### src/rtl/mul_ctrl.sv
// mul_ctrl: multi-cycle sequencer around an external unsigned 32x32->64
// combinational multiplier, executing the RV32M MUL/MULH/MULHSU/MULHU ops.
// Operands are converted to magnitudes and held while the multiplier
// settles for LATENCY cycles. The product is then sign-corrected, the
// requested word is selected, and the result is held until consumed.
module mul_ctrl #(
  parameter int LATENCY = 2            // settle cycles, 1..15
) (
  input  logic        clk,
  input  logic        rst,
  input  logic        in_valid,
  output logic        in_ready,
  input  logic [1:0]  op,
  input  logic [31:0] rs1,
  input  logic [31:0] rs2,
  input  logic        flush,
  output logic [31:0] mul_a,
  output logic [31:0] mul_b,
  input  logic [63:0] mul_p,
  output logic        out_valid,
  input  logic        out_ready,
  output logic [31:0] out_data
);

  localparam int CW = 4;

  localparam logic [1:0] OP_MUL    = 2'b00;
  localparam logic [1:0] OP_MULH   = 2'b01;
  localparam logic [1:0] OP_MULHSU = 2'b10;

  typedef enum logic [1:0] {IDLE, CALC, DONE} state_t;

  // Request context kept for the post-multiply correction.
  typedef struct packed {
    logic [1:0] op;
    logic       sa;
    logic       sb;
  } req_t;

  state_t          state, state_nxt;
  req_t            req;
  logic [CW-1:0]   cnt;
  logic            accept;
  logic            calc_end;
  logic            new_sa, new_sb;
  logic [63:0]     prod;
  logic [31:0]     res;

  assign accept   = in_valid & in_ready;
  assign calc_end = (state == CALC) && (cnt == '0);

  // Sign flags of the incoming request; MUL low word is sign-agnostic so it
  // always runs unsigned, MULHU likewise.
  always_comb begin
    new_sa = rs1[31] & ((op == OP_MULH) | (op == OP_MULHSU));
    new_sb = rs2[31] &  (op == OP_MULH);
  end

  // Correct the unsigned magnitude product and pick the requested word.
  always_comb begin
    prod = (req.sa ^ req.sb) ? (~mul_p + 64'd1) : mul_p;
    res  = (req.op == OP_MUL) ? prod[31:0] : prod[63:32];
  end

  // State register.
  always_ff @(posedge clk or posedge rst) begin
    if (rst) state <= IDLE;
    else     state <= state_nxt;
  end

  // Next-state logic; flush overrides everything, including a pending result.
  always_comb begin
    state_nxt = state;
    if (flush) begin
      state_nxt = IDLE;
    end else begin
      unique case (state)
        IDLE: if (accept)   state_nxt = CALC;
        CALC: if (calc_end) state_nxt = DONE;
        DONE: if (out_ready) state_nxt = accept ? CALC : IDLE;
        default:            state_nxt = IDLE;
      endcase
    end
  end

  // Handshake outputs: out_valid is a pure state decode, in_ready never
  // looks at in_valid.
  always_comb begin
    out_valid = (state == DONE);
    in_ready  = ~flush & ((state == IDLE) | ((state == DONE) & out_ready));
  end

  // Operand capture, settle countdown and result register.
  always_ff @(posedge clk or posedge rst) begin
    if (rst) begin
      req      <= '0;
      mul_a    <= '0;
      mul_b    <= '0;
      cnt      <= '0;
      out_data <= '0;
    end else if (accept) begin
      req.op   <= op;
      req.sa   <= new_sa;
      req.sb   <= new_sb;
      mul_a    <= new_sa ? (~rs1 + 32'd1) : rs1;
      mul_b    <= new_sb ? (~rs2 + 32'd1) : rs2;
      cnt      <= CW'(LATENCY - 1);
    end else if ((state == CALC) && !flush) begin
      if (cnt != '0) cnt      <= cnt - 1'b1;
      else           out_data <= res;
    end
  end

endmodule

### config.mk
export PLATFORM = ihp-sg13g2
export DESIGN_NAME = mul_ctrl
export DESIGN_NICKNAME = d
export VERILOG_FILES = /design/src/rtl/mul_ctrl.sv
export SDC_FILE = /design/constraint.sdc
export NUM_CORES = 1
export LEC_CHECK = 0
export CAP_MARGIN = 10
export CORE_MARGIN = 18
export CORE_UTILIZATION = 59
export CTS_BUF_LIST = sg13g2_buf_4 sg13g2_buf_8
export DETAILED_ROUTE_END_ITERATION = 6
export DONT_BUFFER_PORTS = 1
export PLACE_DENSITY = 0.77
export SYNTH_ARGS = -nofsm -noshare
export SYNTH_HDL_FRONTEND = slang
export SYNTH_SLANG_ARGS = --single-unit
### constraint.sdc
create_clock -name clk -period 5.3 [get_ports clk]
set_clock_uncertainty 0.05 [all_clocks]
set_input_delay 1.325 -clock clk [delete_from_list [all_inputs] [get_ports clk]]
set_output_delay 1.325 -clock clk [all_outputs]
set_load 0.01 [all_outputs]
Yosys cells after proc, flatten, opt, wreduce, memory -nomap -nowiden --
Index checks and enable logic that the tools add are counted.
Storage, ports and cells: register bits 106, input port bits 135, output and inout port bits 98, word-level logic and storage cells 58
Operators by class: $add $sub $neg 4, equal/unequal tests 7, mux-type cells 13, bitwise logic cells 14, reductions and logical operators 12
Operator list (count):
- 32-bit 2-to-1 mux | 3
- 32-bit by 1-bit adder with 32-bit output, second input constant | 2
- 64-bit by 1-bit adder with 64-bit output, second input constant | 1
- 64-bit 2-to-1 mux | 1
- 32-bit NOT | 2
- 64-bit NOT | 1
- 4-bit 2-to-1 mux | 3
- 2-bit 2-to-1 mux | 4
- 3-bit != test, second input constant | 2
- 2-bit case mux with 3 select lines | 1
- 3-bit AND reduction | 2
- 1-bit AND | 5
- 2-bit by 1-bit == test with 1-bit output, second input constant | 2
- 2-bit == test, second input constant | 2
- 2-bit logical NOT | 2
- 4-bit logical NOT | 1
- 2-bit nonzero test | 2
- 4-bit nonzero test | 1
- 4-bit by 1-bit subtractor with 4-bit output, second input constant | 1
- 3-bit by 2-bit != test with 1-bit output, second input constant | 1
- 1-bit NOT | 3
- 1-bit logical AND | 2
- 1-bit OR | 2
- 2-bit AND reduction | 1
- 3 further kinds | 3

Longest topological paths before layout --
Gate-level depths: netlist (run 1).
depth in word-level cells 9, mapped depth 9, depth with buffers taken out 7

Worst setup path after synthesis (run 1) --
Ideal clock, no wire load.
kind in2out, start input out_ready, end output in_ready, data arrival time 1.543 ns, required time 3.925 ns, path slack 2.382 ns, stages on the path 2, buffers on the path 0, path through nor2_1 -> nor3_1
Between the ends: word-level cells in the longest chain between the ends 3
Ends and longest elaborated chain:
- start, declared | line 21 | input logic out_ready,
- 1-bit AND | line 90 | in_ready = ~flush & ((state == IDLE) | ((state == DONE) & out_ready));
- 1-bit OR | line 90
- 1-bit AND | line 90
- end, declared | line 12 | output logic in_ready,
Every way passes these cells.

Worst setup path in the final report (run 1) --
Same ends and word-level chain as after synthesis.

==> results.ini, run 1 <==
[yosys]
avgSynthCellArea_um2 = 14.62
syn_nets = 1007
synth_area_um2 = 12740
synth-warning-count = 1
ys_seq_area_share_pct = 40.75
ys_types = 33
synth-seq-cells = 106
synthCells = 872

[cells_and_area]
syn_to_final_growth_pct = 4.043
diodes = 0
fin_nets = 1042
multi_input_area_um2 = 6967
most-common-layout-cells = o21ai_1 (125), nand2_1 (116), dfrbpq_1 (106), nor2_1 (76), buf_1 (76)
drive_gt1_share_pct = 2.634
regArea_um2 = 5193
final_common_cell = o21ai_1
fillers = 1102
fin_util_pct = 63.05
fin_cells = 911

[floorplanning]
initial_core_util_pct = 60.60
rows = 38
core_area_um2 = 21030
pin_count = 233
chipHeight_um = 183.0
die-area_um2 = 33480
nWellTaps = 0
die_x_um = 183.0

[sta]
worst_slew_pin_slew_ns = 0.4254
drv_slew = 0
period_needed_ns = 2.973
tns_ns = 0
hold_slack_ns = 0.2245
rsz0062_at_grt = no
slew_headroom_pct = 83.03
hold_viol_final = 0
setup-violations-final = 0
timing.fmax_mhz = 336.4
min_period_over_period_pct = 56.09
drv_fanout = 1

[setup_path]
crit_path_max_fanout = 3
crit_chain = nor2_1 -> nor3_1
reg2reg_depth = 11
worstSetupEndpointType = output port
path_class = input pin to output port
critPathLaunchType = input pin
cp.depth = 2
cp_top_family = simple AND/OR/NAND/NOR gates
critPathRequiredTime_ns = 3.92
cp_slowest_cell = nor3_1
slowest_delay_ns = 0.24
cp.arrival_ns = 1.60
r2r_start = state[1]
crit_buf_inv = 0
cp-startpoint = out_ready

[detailed_routing]
viasPerCell = 7.199
drtAntennaViolNets = 0
drtIter0Drc = 563
wl_mm = 30.59
wire_per_inst_um = 33.58
drt-pass1-iter-count = 5
drc = 0
via_count = 6558

[outcome]
violations = fanout limit
status = finished, violations left

[power]
power.density_nw_per_um2 = 204.6
vdd_drop_max_mv = 3.235
leakage_uw = 0.5454

[clocking]
ctsResizeCount = 0
clockRootBuffer = buf_8
cts_buffers = 17
postCtsHoldBufs = 0
cts_setup_buffers = 0
insertion_delay_ns = 0.23
htreeDepth = 4
clock_sinks = 106
cts_tree = done
clockBufferDepth = 2
cts.clk_slew.worst_paths_ns = 0.03

[min_path]
holdCritStartpoint = cnt[3]
holdPathStages = 1
hp-class = flop to flop

[global_routing]
grt_max_degree = 17
grt.total_usage_pct = 12.07
grt_pass1_wl_mm = 45.50
grt_pass1_vias = 6141
antenna_found_initial = 0
gr-total-overflow = 0

[placement]
gp_congestion = 0.5666
dp_cells = 888
dp_hpwl_mm = 26.03
port_buffers = 0

[run]
max_cap_violations = 0

## cells by family (layout without fill, tap and decap cells)
group	after synthesis	in the layout	synth area share, %
AND/OR/NAND/NOR	358	358	24.76
AO/OA/AOI/OAI	206	206	15.70
XOR/XNOR	106	106	12.07
flip-flops	106	106	40.75
buffers and inverters	81	120	4.584
multiplexers	15	15	2.136
## layout make-up
class                           instances  share of cell area, %
Sequential cell                       106                  39.16
Clock inverter                          6                 0.2463
Clock buffer                           17                  3.024
Inverter                               21                 0.8621
Timing Repair Buffer                   76                  4.160
Multi-Input combinational cell        685                  52.55
## per-stage QoR
stage / total power, uW / instance area [um2] / setup WS, ns
4_1_cts: 2726 / 13260 / 2.313
5_1_grt: 2848 / 13260 / 2.174
6_report: 2713 / 13260 / 2.327
2_1_floorplan: 2084 / 12740 / 1.895
3_3_place_gp: 2265 / 12830 / 2.219
3_5_place_dp: 2292 / 12830 / 2.106
## layer usage
layer,up-vias,share of wire [%],track usage (%),wire length [um]
Metal1,3176,-,-,-
Metal2,3063,50,30.82,15360
Metal3,317,43,18.14,13280
Metal4,2,6.3,0.9161,1931
Metal5,-,0.056,0,17
## registers in the layout, indices dropped and copies added (netlist names)
signal    flops
mul_a        32
mul_b        32
out_data     32
cnt           4
req           4
state         2
## final timing paths
| kind | slack, ns | end |
|---|---|---|
| setup / recovery | 2.33 | in_ready |
| hold / removal | 0.22 | cnt[3] |
| setup reg to reg | 3.34 | mul_b[14] |
| hold reg to reg | 0.22 | cnt[3] |
| max in group asynchronous | 2.97 | mul_b[4] |
| min in group asynchronous | 1.31 | req[3] |
## report_power, final
part	internal [uW]	switching (uW)
registers	1490	222
clock network	237	196
logic	240	326
## cells in the mapped netlist, drive strengths merged
| library cell | n | share of area [%] |
|---|---|---|
| a21o | 14 | 1.4 |
| a21oi | 42 | 3.0 |
| a221oi | 10 | 1.1 |
| a22oi | 15 | 1.3 |
| and2 | 14 | 1.0 |
| and3 | 4 | 0.40 |
| and4 | 7 | 0.81 |
| buf | 60 | 3.7 |
| dfrbpq | 106 | 41 |
| inv | 21 | 0.90 |
| mux2 | 15 | 2.1 |
| nand2 | 117 | 6.7 |
| nand2b | 7 | 0.50 |
| nand3 | 15 | 1.1 |
| nand3b | 5 | 0.50 |
| nand4 | 10 | 0.85 |
| nor2 | 76 | 4.3 |
| nor2b | 7 | 0.50 |
| nor3 | 47 | 3.4 |
| nor4 | 28 | 2.7 |
| o21ai | 125 | 8.9 |
| or2 | 8 | 0.57 |
| or3 | 5 | 0.50 |
| or4 | 8 | 0.91 |
| xnor2 | 53 | 6.0 |
| xor2 | 53 | 6.0 |
(Power assumes the default switching activity.)
==> run 2, diff against run 1 <==
==> constraint.sdc (replaced) <==
create_clock -name clk -period 3.1 [get_ports clk]
set_clock_uncertainty 0.05 [all_clocks]
set_input_delay 0.775 -clock clk [delete_from_list [all_inputs] [get_ports clk]]
set_output_delay 0.775 -clock clk [all_outputs]
set_load 0.01 [all_outputs]
==> results.ini, run 2 (same netlist as run 1, synthesis figures left out) <==
[cells_and_area]
most-common-layout-cells = o21ai_1 (125), nand2_1 (116), dfrbpq_1 (106), nor2_1 (76), buf_1 (76)
syn_to_final_growth_pct = 4.114  ; about the same
diodes = 0  ; unchanged
reg.largest.list = mul_a (32), mul_b (32), out_data (32)
fin_nets = 1043  ; +0.096%
final_common_cell = o21ai_1
fin_cells = 912  ; +0.11%
drive_gt1_share_pct = 2.741  ; +0.11 points

[power]
power_switching_uw = 1268  ; +71%
clockPowerShare_pct = 15.9  ; about the same
vdd_drop_max_mv = 6.606  ; +100%
leakage_uw = 0.5495  ; +0.76%
p_int_uw = 3369  ; +71%
p_comb_share_pct = 20.9  ; about the same
power.density_nw_per_um2 = 349.5  ; +71%
seq_power_share_pct = 63.2  ; about the same
power.share.switching_pct = 27.34  ; -0.044 points

[setup_path]
r2r_setup_slack_ns = 1.15  ; -2.19 ns
path_class = input pin to flop
r2r-end = out_data[15]
cpMostUsedCell = and4_1
critPathRequiredTime_ns = 3.17  ; -0.75 ns
cp_top_family = simple AND/OR/NAND/NOR gates
reg2reg_depth = 8  ; -3
crit_chain = nor4_2 -> buf_1 -> and4_1 -> nand4_1 -> nor2_1 -> nand3_1 -> and4_1 -> mux2_1
crit_path_end = out_data[24]
cp.arrival_ns = 2.38  ; +0.78 ns
cp-startpoint = mul_p[0]
slowest_delay_ns = 0.39  ; +0.15 ns
cp_slowest_cell = nand4_1
crit_path_max_fanout = 8  ; +5
crit_buf_inv = 1  ; +1
critPathLaunchType = input pin
r2r_start = cnt[1]
worstSetupEndpointType = flop
cp.depth = 8  ; +6

[clocking]
clockBufferDepth = 2  ; unchanged
insertion_delay_ns = 0.23  ; about the same
cts_tree = done
ctsResizeCount = 0  ; unchanged
cts.clk_slew.worst_paths_ns = 0.03  ; about the same
htreeDepth = 4  ; unchanged
clockRootBuffer = buf_8
postCtsHoldBufs = 0  ; unchanged
cts_buffers = 17  ; unchanged
cts_setup_buffers = 0  ; unchanged
clock_sinks = 106  ; unchanged

[sta]
period_needed_ns = 2.310
worst_slew_pin_slew_ns = 0.4756  ; +0.05014 ns
drv_fanout = 1  ; unchanged
rsz0062_at_grt = no
setup-violations-final = 0  ; unchanged
tns_ns = 0  ; unchanged
timing.fmax_mhz = 432.8
drv_slew = 0  ; unchanged
hold_viol_final = 0  ; unchanged
slew_headroom_pct = 81.03  ; -2.0 points
min_period_over_period_pct = 74.53

[detailed_routing]
drtAntennaViolNets = 0  ; unchanged
wl_mm = 30.74  ; +0.49%
via_count = 6564  ; +0.091%
wire_per_inst_um = 33.70  ; +0.38%
drtIter0Drc = 550  ; -2.3%
viasPerCell = 7.197  ; about the same
drc = 0  ; unchanged
drt-pass1-iter-count = 5  ; unchanged

[global_routing]
grt_pass1_vias = 6295  ; +2.5%
grt_pass1_wl_mm = 46.48  ; +2.1%
grt_max_degree = 17  ; unchanged
gr-total-overflow = 0  ; unchanged
grt.total_usage_pct = 12.22  ; +0.15 points
antenna_found_initial = 0  ; unchanged

[placement]
port_buffers = 0  ; unchanged
gp_congestion = 0.5756  ; +1.6%
dp_cells = 889  ; +0.11%
dp_hpwl_mm = 25.93  ; -0.38%

[min_path]
hp-class = flop to flop
holdCritStartpoint = cnt[3]

[outcome]
status = finished, violations left
violations = fanout limit

[floorplanning]
nWellTaps = 0  ; unchanged
die-area_um2 = 33480  ; unchanged
rows = 38  ; unchanged
chipHeight_um = 183.0  ; unchanged
pin_count = 233  ; unchanged
die_x_um = 183.0  ; unchanged
core_area_um2 = 21030  ; unchanged
initial_core_util_pct = 60.60  ; unchanged

[run]
max_cap_violations = 0  ; unchanged

-- run 2: routing by layer --
layer   part of all wire, %  global-route usage [%]  wire length, um
Metal2                   50                   31.03            15260
Metal3                   44                   18.68            13460
Metal4                  6.6                  0.7140             2021
Metal5               0.0098                       0                3
-- run 2: final cells by class --
cell class,count,area (um2)
multi-input combinational,685,6967
clock inverter,6,32.66
sequential,106,5193
fill,1084,7760
timing repair buffer,77,560.7
clock buffer,17,401.0
inverter,21,114.3
-- run 2: worst min-delay path by stage --
stage / cells after the start / slack [ns] / endpoint
after CTS: 1 / 0.23 / cnt[3]
after global routing: 1 / 0.24 / cnt[3]
final: 1 / 0.23 / cnt[3]
after global placement: 1 / 0.22 / cnt[3]
after floorplan: 1 / 0.20 / cnt[3]
after detailed placement: 1 / 0.22 / cnt[3]
-- run 2: through the flow --
step	total power [uW]	utilization (%)	hold WS, ns	setup WS, ns	cell area [um2]
2_1_floorplan	3563	-	0.2045	0.2453	12740
3_3_place_gp	3875	61.04	0.2181	0.6615	12840
3_5_place_dp	3922	61.04	0.2199	0.5774	12840
4_1_cts	4661	63.10	0.2312	0.8290	13270
5_1_grt	4870	63.10	0.2418	0.6877	13270
6_report	4637	63.10	0.2274	0.7897	13270
-- run 2: power by group through the flow --
stage	combinational (uW)	sequential (uW)	clock [uW]
floorplan	753	2810	0
global placement	917	2960	0
detailed placement	961	2960	0
CTS	958	2950	752
global route	1090	2980	802
finish	971	2930	738
==> run 3, diff against run 2 <==
--- a/config.mk
+++ b/config.mk
@@ -11,7 +11,7 @@
 export CTS_BUF_LIST = sg13g2_buf_4 sg13g2_buf_8
 export DETAILED_ROUTE_END_ITERATION = 6
 export DONT_BUFFER_PORTS = 1
-export PLACE_DENSITY = 0.77
+export PLACE_DENSITY = 0.8
 export SYNTH_ARGS = -nofsm -noshare
 export SYNTH_HDL_FRONTEND = slang
 export SYNTH_SLANG_ARGS = --single-unit
==> constraint.sdc (replaced) <==
create_clock -name clk -period 2.1 [get_ports clk]
set_clock_uncertainty 0.05 [all_clocks]
set_input_delay 0.525 -clock clk [delete_from_list [all_inputs] [get_ports clk]]
set_output_delay 0.525 -clock clk [all_outputs]
set_load 0.01 [all_outputs]
==> results.ini, run 3 (same netlist as run 1, synthesis figures left out) <==
[cells_and_area]
most-common-layout-cells = o21ai_1 (125), nand2_1 (116), dfrbpq_1 (106), buf_1 (101), nor2_1 (76)
fin_util_pct = 64.12  ; +1.0 points
fin_nets = 1071  ; +2.7%
syn_to_final_growth_pct = 5.808
drive_gt1_share_pct = 3.085  ; +0.34 points
diodes = 0  ; unchanged
reg.largest.list = mul_a (32), mul_b (32), out_data (32)
final_common_cell = o21ai_1

[clocking]
clockRootBuffer = buf_8
cts.clk_slew.worst_paths_ns = 0.03  ; about the same
htreeDepth = 4  ; unchanged
clockBufferDepth = 2  ; unchanged
clock_sinks = 106  ; unchanged
cts_buffers = 17  ; unchanged
postCtsHoldBufs = 0  ; unchanged
insertion_delay_ns = 0.22  ; about the same
ctsResizeCount = 0  ; unchanged
cts_setup_buffers = 0  ; unchanged
cts_tree = done

[placement]
dp_hpwl_mm = 26.61  ; +2.6%
gp_congestion = 0.6093  ; +5.9%
port_buffers = 0  ; unchanged

[sta]
drv_fanout = 1  ; unchanged
tns_ns = 0  ; unchanged
rsz0062_at_grt = no
min_period_over_period_pct = 87.08
drv_slew = 0  ; unchanged
timing.fmax_mhz = 546.9
worst_slew_pin_slew_ns = 0.3560  ; -0.1195 ns
hold_viol_final = 0  ; unchanged
setup-violations-final = 0  ; unchanged
period_needed_ns = 1.829
slew_headroom_pct = 85.80  ; +4.8 points

[detailed_routing]
wl_mm = 31.59  ; +2.8%
via_count = 6739  ; +2.7%
drtIter0Drc = 566  ; +2.9%
drt-pass1-iter-count = 5  ; unchanged
viasPerCell = 7.169  ; -0.39%
wire_per_inst_um = 33.61  ; -0.28%
drc = 0  ; unchanged
drtAntennaViolNets = 0  ; unchanged

[setup_path]
reg2reg_depth = 7  ; -1
cp_slowest_cell = nor4_1
cp.arrival_ns = 1.88  ; -0.50 ns
worstSetupEndpointType = flop
r2r-end = out_data[1]
crit_path_end = out_data[29]
r2r_start = cnt[1]
crit_chain = nor4_1 -> nand4_1 -> buf_1 -> nor4_2 -> nor2b_1 -> mux2_1 -> a221oi_1 -> nand3b_1
cp-startpoint = mul_p[12]
slowest_delay_ns = 0.28  ; -0.11 ns
critPathRequiredTime_ns = 2.15  ; -1.02 ns
crit_path_max_fanout = 5  ; -3
critPathLaunchType = input pin
path_class = input pin to flop
r2r_setup_slack_ns = 0.43  ; -0.72 ns

[floorplanning]
die_x_um = 183.0  ; unchanged
die-area_um2 = 33480  ; unchanged
nWellTaps = 0  ; unchanged
rows = 38  ; unchanged
initial_core_util_pct = 60.60  ; unchanged
chipHeight_um = 183.0  ; unchanged
pin_count = 233  ; unchanged
core_area_um2 = 21030  ; unchanged

[power]
vdd_drop_max_mv = 4.045  ; -39%
p_total_uw = 6896  ; +49%
leakage_uw = 0.5434  ; -1.1%
power.density_nw_per_um2 = 511.4  ; +46%

[global_routing]
grt_max_degree = 17  ; unchanged
gr-total-overflow = 0  ; unchanged
grt_pass1_wl_mm = 47.25  ; +1.7%
grt_pass1_vias = 6414  ; +1.9%
grt.total_usage_pct = 12.43  ; +0.21 points
antenna_found_initial = 0  ; unchanged

[outcome]
status = finished, violations left
violations = fanout limit

[run]
max_cap_violations = 0  ; unchanged

[min_path]
holdCritStartpoint = cnt[3]
hp-class = flop to flop

==> run 3: cell types whose count changed in the layout (fill, tap and decap cells not counted), sizes merged <==
cell  previous run  this run
buf             94       122
==> run 3: per-stage QoR <==
| stage | std cells | worst slack, ns | cell area [um2] | hold slack, ns |
|---|---|---|---|---|
| 2_1_floorplan | 872 | 0.09868 | 12750 | 0.2045 |
| 3_3_place_gp | 917 | 0.1073 | 13050 | 0.2137 |
| 3_5_place_dp | 917 | 0.07351 | 13050 | 0.2195 |
| 4_1_cts | 940 | 0.3242 | 13480 | 0.2326 |
| 5_1_grt | 940 | 0.1839 | 13480 | 0.2487 |
| 6_report | 940 | 0.2713 | 13480 | 0.2305 |
==> run 3: worst min path at each step <==
| stage | cells after the start | slack (ns) | to |
|---|---|---|---|
| after global routing | 1 | 0.25 | cnt[3] |
| after CTS | 1 | 0.23 | cnt[3] |
| after global placement | 1 | 0.21 | cnt[3] |
| after detailed placement | 1 | 0.22 | cnt[3] |
| after floorplan | 1 | 0.20 | cnt[3] |
| final | 1 | 0.23 | cnt[3] |
==> run 3: area by class of cell <==
cell class / count / area (um2)
repair buffers: 105 / 774.7
clock buffers: 17 / 401.0
multi-input cells: 685 / 6967
fillers: 1055 / 7544
flip-flops and latches: 106 / 5193
clock inverters: 6 / 32.66
inverters: 21 / 116.1
==> run 3: worst max-delay path: cells and delay by family <==
kind,cells,cell delay (ns)
AO/OA/AOI/OAI,1,0.15
AND/OR/NAND/NOR,5,0.87
multiplexers,1,0.18
buffers and inverters,1,0.14
==> run 3: power by group <==
part	internal [uW]	total, uW	switching [uW]
Combinational	624	1470	848
Sequential	3770	4330	563
Clock	599	1090	495
==> run 3: per-layer routing <==
metal | GRT usage (%) | vias to the layer above | wire length (um)
Metal5 | 0 | - | 20
Metal3 | 18.28 | 348 | 13590
Metal1 | - | 3232 | -
Metal4 | 0.6197 | 6 | 2303
Metal2 | 32.59 | 3153 | 15680
